File: src/rtl/pixel_mem_arbiter.sv
// pixel_mem_arbiter: shares one single-port pixel memory between the VGA scan-out reader and a FIFO-buffered writer
//
// Ports:
//   clk25, rst              pixel clock, synchronous active-high reset
//   rd_req/rd_addr          scan-out read request and address (highest priority, never stalled)
//   rd_data/rd_valid        read result, two cycles after rd_req; BLANK_COLOR when not valid
//   wr_valid/wr_ready       writer handshake into the write FIFO
//   wr_addr/wr_data         write address and pixel
//   mem_addr/mem_we/...     single-port memory interface (registered read, one cycle latency)
//   fifo_level              current write FIFO occupancy
//   stall_cnt               saturating count of refused write offers (PIXEL_MEM_ARBITER_STATS_EN only)
//
// Optional feature macro: PIXEL_MEM_ARBITER_STATS_EN
module pixel_mem_arbiter #(
    parameter int             AW          = 13,
    parameter int             DW          = 8,
    parameter int             FIFO_DEPTH  = 4,
    parameter logic [DW-1:0]  BLANK_COLOR = 8'h00
) (
    input  logic                          clk25,
    input  logic                          rst,
    input  logic                          rd_req,
    input  logic [AW-1:0]                 rd_addr,
    output logic [DW-1:0]                 rd_data,
    output logic                          rd_valid,
    input  logic                          wr_valid,
    output logic                          wr_ready,
    input  logic [AW-1:0]                 wr_addr,
    input  logic [DW-1:0]                 wr_data,
    output logic [AW-1:0]                 mem_addr,
    output logic                          mem_we,
    output logic [DW-1:0]                 mem_wdata,
    input  logic [DW-1:0]                 mem_rdata,
`ifdef PIXEL_MEM_ARBITER_STATS_EN
    output logic [15:0]                   stall_cnt,
`endif
    output logic [$clog2(FIFO_DEPTH):0]   fifo_level
);
    localparam int PW = $clog2(FIFO_DEPTH) + 1;

    logic [AW-1:0] q_addr [FIFO_DEPTH];
    logic [DW-1:0] q_data [FIFO_DEPTH];
    logic [PW-1:0] wp, rp;
    logic          empty, full, push;
    logic [AW-1:0] last_addr;
    logic          rd_v1, rd_v2;
    logic [DW-1:0] rd_q;

    // Pointers carry a wrap bit so full and empty are distinguishable.
    assign empty      = wp == rp;
    assign full       = (wp[PW-1] != rp[PW-1]) && (wp[PW-2:0] == rp[PW-2:0]);
    assign wr_ready   = !rst && !full;
    assign push       = wr_valid && wr_ready;
    assign fifo_level = wp - rp;
    assign rd_valid   = rd_v2;
    assign rd_data    = rd_v2 ? rd_q : BLANK_COLOR;

    // Reader owns the port whenever it asks; the FIFO head drains only in idle cycles.
    // With no owner the address bus keeps its previous value.
    always_comb begin
        mem_we    = !rst && !rd_req && !empty;
        mem_addr  = rst ? '0 : rd_req ? rd_addr : !empty ? q_addr[rp[PW-2:0]] : last_addr;
        mem_wdata = mem_we ? q_data[rp[PW-2:0]] : '0;
    end

    always_ff @(posedge clk25) begin
        if (rst) begin
            wp        <= '0;
            rp        <= '0;
            last_addr <= '0;
            rd_v1     <= 1'b0;
            rd_v2     <= 1'b0;
            rd_q      <= BLANK_COLOR;
        end else begin
            if (push)
                wp <= wp + 1'b1;
            if (mem_we)
                rp <= rp + 1'b1;
            last_addr <= mem_addr;
            rd_v1     <= rd_req;
            rd_v2     <= rd_v1;
            rd_q      <= rd_v1 ? mem_rdata : BLANK_COLOR;
        end
    end

    always_ff @(posedge clk25) begin
        if (push) begin
            q_addr[wp[PW-2:0]] <= wr_addr;
            q_data[wp[PW-2:0]] <= wr_data;
        end
    end

`ifdef PIXEL_MEM_ARBITER_STATS_EN
    always_ff @(posedge clk25) begin
        if (rst)
            stall_cnt <= '0;
        else if (wr_valid && !wr_ready && stall_cnt != 16'hFFFF)
            stall_cnt <= stall_cnt + 16'd1;
    end
`endif

endmodule

File: config.mk
export PLATFORM = ihp-sg13g2
export DESIGN_NAME = pixel_mem_arbiter
export DESIGN_NICKNAME = d
export VERILOG_FILES = /design/src/rtl/pixel_mem_arbiter.sv
export SDC_FILE = /design/constraint.sdc
export NUM_CORES = 1
export LEC_CHECK = 0
export BUFFER_PORTS_ARGS = -buffer_cell sg13g2_buf_4
export CAP_MARGIN = 30
export CORE_MARGIN = 25
export CORE_UTILIZATION = 34
export DETAILED_ROUTE_END_ITERATION = 8
export PLACE_DENSITY = 0.56
export SLEW_MARGIN = 20
export SYNTH_ARGS = -nofsm -noshare
export SYNTH_HDL_FRONTEND = slang
export SYNTH_SLANG_ARGS = --single-unit
File: constraint.sdc
create_clock -name clk25 -period 3.4 [get_ports clk25]
set_input_delay 0.34 -clock clk25 [delete_from_list [all_inputs] [get_ports clk25]]
set_output_delay 0.34 -clock clk25 [all_outputs]
set_load 0.05 [all_outputs]
==> results.json, run 1 <==
{
  "status": "finished, violations left",
  "violations": "fanout limit",
  "grt_pass1_wl_um": 28400,
  "postCtsHoldBufs": 0,
  "area_delta_synth_final_pct": 34.3,
  "ys_seq_area_frac": 0.571,
  "overflow": 0,
  "antennaDiodeCount": 0,
  "fin_crit_sh": 0.683,
  "fin_setup_tns_ps": 0,
  "clock_latency_ps": 360,
  "cts-resized-gates": 0,
  "row_count": 44,
  "die_y_um": 220,
  "coreArea_um2": 28200,
  "io_buffers": 80,
  "clock_sinks": 115,
  "hold_viol_final": 0,
  "rr_startpoint": "wp[1]",
  "path_class": "reg -> out",
  "final_antenna_net_count": 0,
  "setup-violations-final": 0,
  "slew_viol_final": 0,
  "worst_slew_pin_slew_ps": 523,
  "dr.pass1.iters": 5,
  "synth_cells": 394,
  "gp_congestion": 0.523,
  "syn_area_per_cell_um2": 25.0,
  "synth_area_leaders": "dfrbpq_1 (57%), mux2_1 (15%), mux4_1 (8.1%), a221oi_1 (3.8%), and2_1 (2.3%)",
  "cts-htree-levels": 5,
  "die_x_um": 220,
  "max_freq_mhz": 431,
  "cts_setup_buffers": 0,
  "vias": 3616,
  "crit_start": "wp[1]",
  "layout-drive-gt1-share": 0.214,
  "ir_drop_uv": 6410,
  "path_clk_slew_ps": 30,
  "tritoncts": "done",
  "dieArea_um2": 48600,
  "slew_headroom": 0.791,
  "wirelength_um": 18600,
  "drtIter0Drc": 103,
  "clock_skew_ps": 6.75,
  "yosys.cell_types.count": 29,
  "dr_wl_metal4_um": 112,
  "rsz0062_at_grt": "false",
  "hpwl_um": 13900,
  "initial_core_util": 0.350,
  "io_pins": 81,
  "post-place-cells": 592,
  "cts_made_buffers": 49,
  "power_leakage_nw": 1040,
  "min_period_ps": 2320,
  "route.metal3.wl_um": 8890,
  "grt_start_max_net_pins": 17,
  "nWellTaps": 0,
  "netlist_area_um2": 9870,
  "mostFrequentLayoutCells": "dfrbpq_1 (115), tiehi (115), mux2_1 (82), buf_4 (80), buf_1 (37)",
  "cts-root-buf": "buf_8",
  "antenna_found_initial": 0,
  "clk_path_buf_depth": 3,
  "yosysTopAreaCell": "dfrbpq_1",
  "path_max_fanout": 8,
  "drv_fanout": 1,
  "grt_usage": 0.0525,
  "grt_pass1_vias": 4081,
  "drv_cap": 0,
  "endpoint_kind": "output port",
  "stdcell_count": 654,
  "drcViolationCount": 0,
  "powerDensity_nw_per_um2": 362,
  "hold_path_class": "in -> reg",
  "required_ps": 3060,
  "layout.nets": 689,
  "yosys.area.top_type_share": 0.571,
  "hold_path.startpoint": "mem_rdata[5]",
  "start_kind": "flip-flop",
  "wirelength_metal2_um": 9560,
  "yosys_register_bits": 115,
  "yosys_warnings": 1,
  "routedWlPerCell_um": 28.4,
  "vias_per_cell": 5.53,
  "critical_path_arrival_ps": 1980
}
[path summary, 6_finish.rpt]
check	end	depth (start not counted)	slack [ps]
max reg2reg	q_addr[2][8]	7	1490
max	mem_addr[8]	6	1080
min	rd_q[5]	2	130
min reg2reg	rd_valid	1	290
[layer usage]
| metal | GRT usage | share of wire |
|---|---|---|
| Metal2 | 0.122 | 0.52 |
| Metal3 | 0.0911 | 0.48 |
| Metal4 | 0 | 0.0060 |
| Metal5 | 0 | 0 |
[power by group]
part / total [W] / internal (W) / switching [W]
Sequential: 0.00230 / 0.00221 / 0.0000969
Clock: 0.00195 / 0.00140 / 0.000547
Combinational: 0.000539 / 0.000304 / 0.000235
Total: 0.00479 / 0.00391 / 0.000879
[stage by stage]
| step | hold WS, ps | setup slack [ps] | area (µm²) | utilization | total power, W |
|---|---|---|---|---|---|
| after global routing | 89.6 | 853 | 13300 | 0.470 | 0.00497 |
| final | 126 | 1080 | 13300 | 0.470 | 0.00479 |
| after CTS | 98.2 | 1040 | 13300 | 0.470 | 0.00483 |
| after detailed placement | 286 | 1440 | 11700 | 0.414 | 0.00286 |
| after floorplan | 299 | 1300 | 10700 | - | 0.00270 |
| after global placement | 283 | 1460 | 11700 | 0.414 | 0.00285 |
[synthesized netlist by cell type, drive strengths merged]
| master | instances |
|---|---|
| or3 | 6 |
| xnor2 | 2 |
| a221oi | 26 |
| nor2 | 3 |
| nand3 | 1 |
| nor3 | 3 |
| inv | 15 |
| a21o | 1 |
| nand3b | 1 |
| nor2b | 4 |
| mux4 | 21 |
| nand2b | 5 |
| nor4 | 3 |
| tiehi | 1 |
| nand2 | 16 |
| o21ai | 6 |
| mux2 | 85 |
| dfrbpq | 115 |
| a21oi | 18 |
| buf | 33 |
| and2 | 25 |
| xor2 | 4 |
[cell families after synthesis]
| kind of cell | after synthesis | synth area share |
|---|---|---|
| compound gates | 51 | 0.0616 |
| flops | 115 | 0.571 |
| buf+inv | 48 | 0.0533 |
| mux | 106 | 0.238 |
| simple gates | 67 | 0.0666 |
| xor+xnor | 6 | 0.00883 |
| other cells | 1 | 0.000736 |
[registers in the layout, summed over array words and instances, names as in the netlist, named ones only]
signal	count
q_addr	52
q_data	32
last_addr	13
rd_q	8
rp	3
wp	3
rd_v1	1
rd_valid	1
[critical path, stage by stage (launching register included)]
cell	delay, ps
dfrbpq_1	270
xor2_1	190
nor3_1	410
buf_1	250
a21oi_1	120
a221oi_1	200
buf_4	190
[final cells by class]
cell class              instances  area [µm²]
inverters                      15        81.6
multi-input cells             230        3700
flip-flops and latches        115        5630
fillers                      1589       14900
repair buffers                117        1430
clock buffers                  49        1500
tie cells                     115         835
clock inverters                13        70.8
(Power assumes the default switching activity.)
==> run 2, diff against run 1 <==
ABC_AREA = 1   (was unset)
PLACE_DENSITY = 0.57   (was 0.56)
clock period = 2.05 ns   (was 3.4 ns; I/O delays follow)
==> run 2 against run 1 <==
- highest routed layer unchanged
- critical endpoint is now mem_addr[6]
- cell area rose by 11%
- via count grew 43%
- cell count is 56% higher
- synthesized cell count is 83% higher
- die area rose by 6.2%
- the flow still finishes with violations (fanout limit)
- critical path type unchanged
- critical path depth rose by 3
- register-to-register slack got worse by 960 ps
- sequential share of layout area fell by 4.1 points
==> results.json, run 2 <==
{
  "layout-drive-gt1-share": 0.138,
  "max_freq_mhz": 540,
  "ys_seq_area_frac": 0.529,
  "clock_skew_ps": 6.36,
  "dieArea_um2": 51600,
  "die_y_um": 227,
  "antenna_found_initial": 0,
  "slew_headroom": 0.819,
  "hpwl_um": 17300,
  "yosys.cell_types.count": 23,
  "vias": 5174,
  "syn_area_per_cell_um2": 14.8,
  "path_class": "reg -> out",
  "io_pins": 81,
  "cts-root-buf": "buf_8",
  "grt_start_max_net_pins": 17,
  "critical_path_arrival_ps": 1650,
  "clock_latency_ps": 370,
  "synth_ff_type": "dfrbpq_1",
  "die_x_um": 227,
  "yosys_register_bits": 115,
  "final_antenna_net_count": 0,
  "yosys_warnings": 1,
  "path_clk_slew_ps": 20,
  "wirelength_metal2_um": 11400,
  "fin_hold_ws_ps": 21.1,
  "endpoint_kind": "output port",
  "gp_congestion": 0.521,
  "drv_fanout": 1,
  "slew_viol_final": 0,
  "overflow": 0,
  "drtIter0Drc": 163,
  "dr_wl_metal4_um": 192,
  "internal_power_w": 0.00606,
  "power_leakage_nw": 1090,
  "vias_per_cell": 5.06,
  "row_count": 46,
  "fillCellCount": 1858,
  "fin_crit_sh": 0.903,
  "synthTopCellsByCount": "nand2_1 (245), dfrbpq_1 (115), nand3_1 (101), inv_1 (52), a21oi_1 (48)",
  "drcViolationCount": 0,
  "worst_slew_pin_slew_ps": 454,
  "mostFrequentLayoutCells": "nand2_1 (245), dfrbpq_1 (115), tiehi (115), nand3_1 (101), buf_4 (80)",
  "ir_drop_uv": 10100,
  "hold_path_class": "in -> reg",
  "hold_viol_final": 0,
  "drv_cap": 0,
  "wirelength_um": 22800,
  "dr.pass1.iters": 4,
  "grt_usage": 0.0597,
  "clk_path_buf_depth": 3,
  "violations": "fanout limit",
  "start_kind": "flip-flop",
  "worstPathCellList": "xnor2_1 > inv_2 > nor2_2 > buf_2 > buf_1 > nand3b_1 > nand3_1 > nand2_1 > buf_4",
  "netlist_area_um2": 10700,
  "synth.most_common_cell": "nand2_1",
  "coreArea_um2": 30600,
  "yosysTopAreaCell": "dfrbpq_1",
  "antennaDiodeCount": 0,
  "clock_sinks": 115,
  "fin_setup_tns_ps": 0,
  "grt_pass1_vias": 5540,
  "setup-violations-final": 0,
  "layout_commonest_cell": "nand2_1",
  "powerDensity_nw_per_um2": 508,
  "synth_area_leaders": "dfrbpq_1 (53%), nand2_1 (17%), nand3_1 (8.6%), a21oi_1 (4.1%), o21ai_1 (2.9%)",
  "nWellTaps": 0,
  "p_comb_frac": 0.093,
  "crit_slowest_cell": "dfrbpq_1",
  "initial_core_util": 0.348,
  "path_max_fanout": 8,
  "seq_power_share": 0.473,
  "route.metal3.wl_um": 11200,
  "min_period_ps": 1850,
  "p_sw_frac": 0.187,
  "cts_made_buffers": 49,
  "tritoncts": "done",
  "layout.nets": 1058,
  "slowest_delay_ps": 250,
  "required_ps": 1850,
  "area_delta_synth_final_pct": 37.5,
  "synth_cells": 722,
  "yosys.area.top_type_share": 0.529,
  "clkPwrFrac": 0.435,
  "grt_pass1_wl_um": 35200,
  "cts-htree-levels": 5,
  "rsz0062_at_grt": "false",
  "power.switching_w": 0.00139,
  "io_buffers": 80,
  "largest_reg_flops": 52,
  "routedWlPerCell_um": 22.3,
  "status": "finished, violations left"
}
==> run 2: what timing repair did <==
action                                  in CTS  in global routing
hold buffers                                21                  4
endpoints found under the setup margin       0                  9
setup buffers                                0                  6
gates resized for setup                      0                  1
endpoints found under the hold margin       21                  5
==> run 2: through the flow <==
stage          instances  setup WS, ps   util  area, µm²  power (W)
2_1_floorplan        836           682      -      11500    0.00395
3_3_place_gp         930           516  0.412      12600    0.00419
3_5_place_dp         930           521  0.412      12600    0.00420
4_1_cts             1013           106  0.475      14500    0.00749
5_1_grt             1023          61.4  0.478      14700    0.00771
6_report            1023           199  0.478      14700    0.00745
==> run 2: per-layer routing <==
metal / share of wire / up-vias / global-route usage
Metal3: 0.49 / 31 / 0.106
Metal1: - / 2889 / -
Metal5: 0 / - / 0
Metal2: 0.50 / 2254 / 0.135
Metal4: 0.0084 / 0 / 0
==> run 2: layout make-up <==
| type | instances | area [µm²] | share of cell area |
|---|---|---|---|
| tie | 115 | 835 | 0.0570 |
| sequential | 115 | 5630 | 0.384 |
| clock inverter | 13 | 70.8 | 0.00483 |
| inverter | 54 | 298 | 0.0203 |
| multi-input combinational | 499 | 4190 | 0.286 |
| timing repair buffer | 178 | 2120 | 0.145 |
| clock buffer | 49 | 1500 | 0.103 |
==> run 2: path summary, 6_finish.rpt <==
kind,from,end,slack (ps),cells after the start
max,wp[0],mem_addr[6],200,9
min,wr_data[1],q_data[1][1],20,3
max reg2reg,wp[1],q_data[3][2],530,7
min reg2reg,rd_v1,rd_valid,270,2
==> run 2: critical path, delay by kind of cell (launching register included) <==
kind	cells	cell delay [ps]
flops	1	250
xor+xnor	1	180
simple gates	4	390
buf+inv	4	470
==> run 2: power by group through the flow <==
stage	Clock, W	Combinational [W]	Sequential (W)
floorplan	0	0.000435	0.00351
global placement	0	0.000653	0.00354
detailed placement	0	0.000653	0.00354
CTS	0.00328	0.000685	0.00352
global route	0.00340	0.000774	0.00354
finish	0.00324	0.000690	0.00352
==> run 2: kinds of logic (layout without fill, tap and decap cells) <==
| logic type | Yosys count | after routing | share of synthesized area |
|---|---|---|---|
| xor gates and xnor gates | 10 | 10 | 0.0136 |
| other | 1 | 115 | 0.000681 |
| DFF | 115 | 115 | 0.529 |
| AOI/OAI and AO/OA | 82 | 82 | 0.0698 |
| buffers and inverters | 107 | 294 | 0.0778 |
| and+or+nand+nor | 407 | 407 | 0.309 |
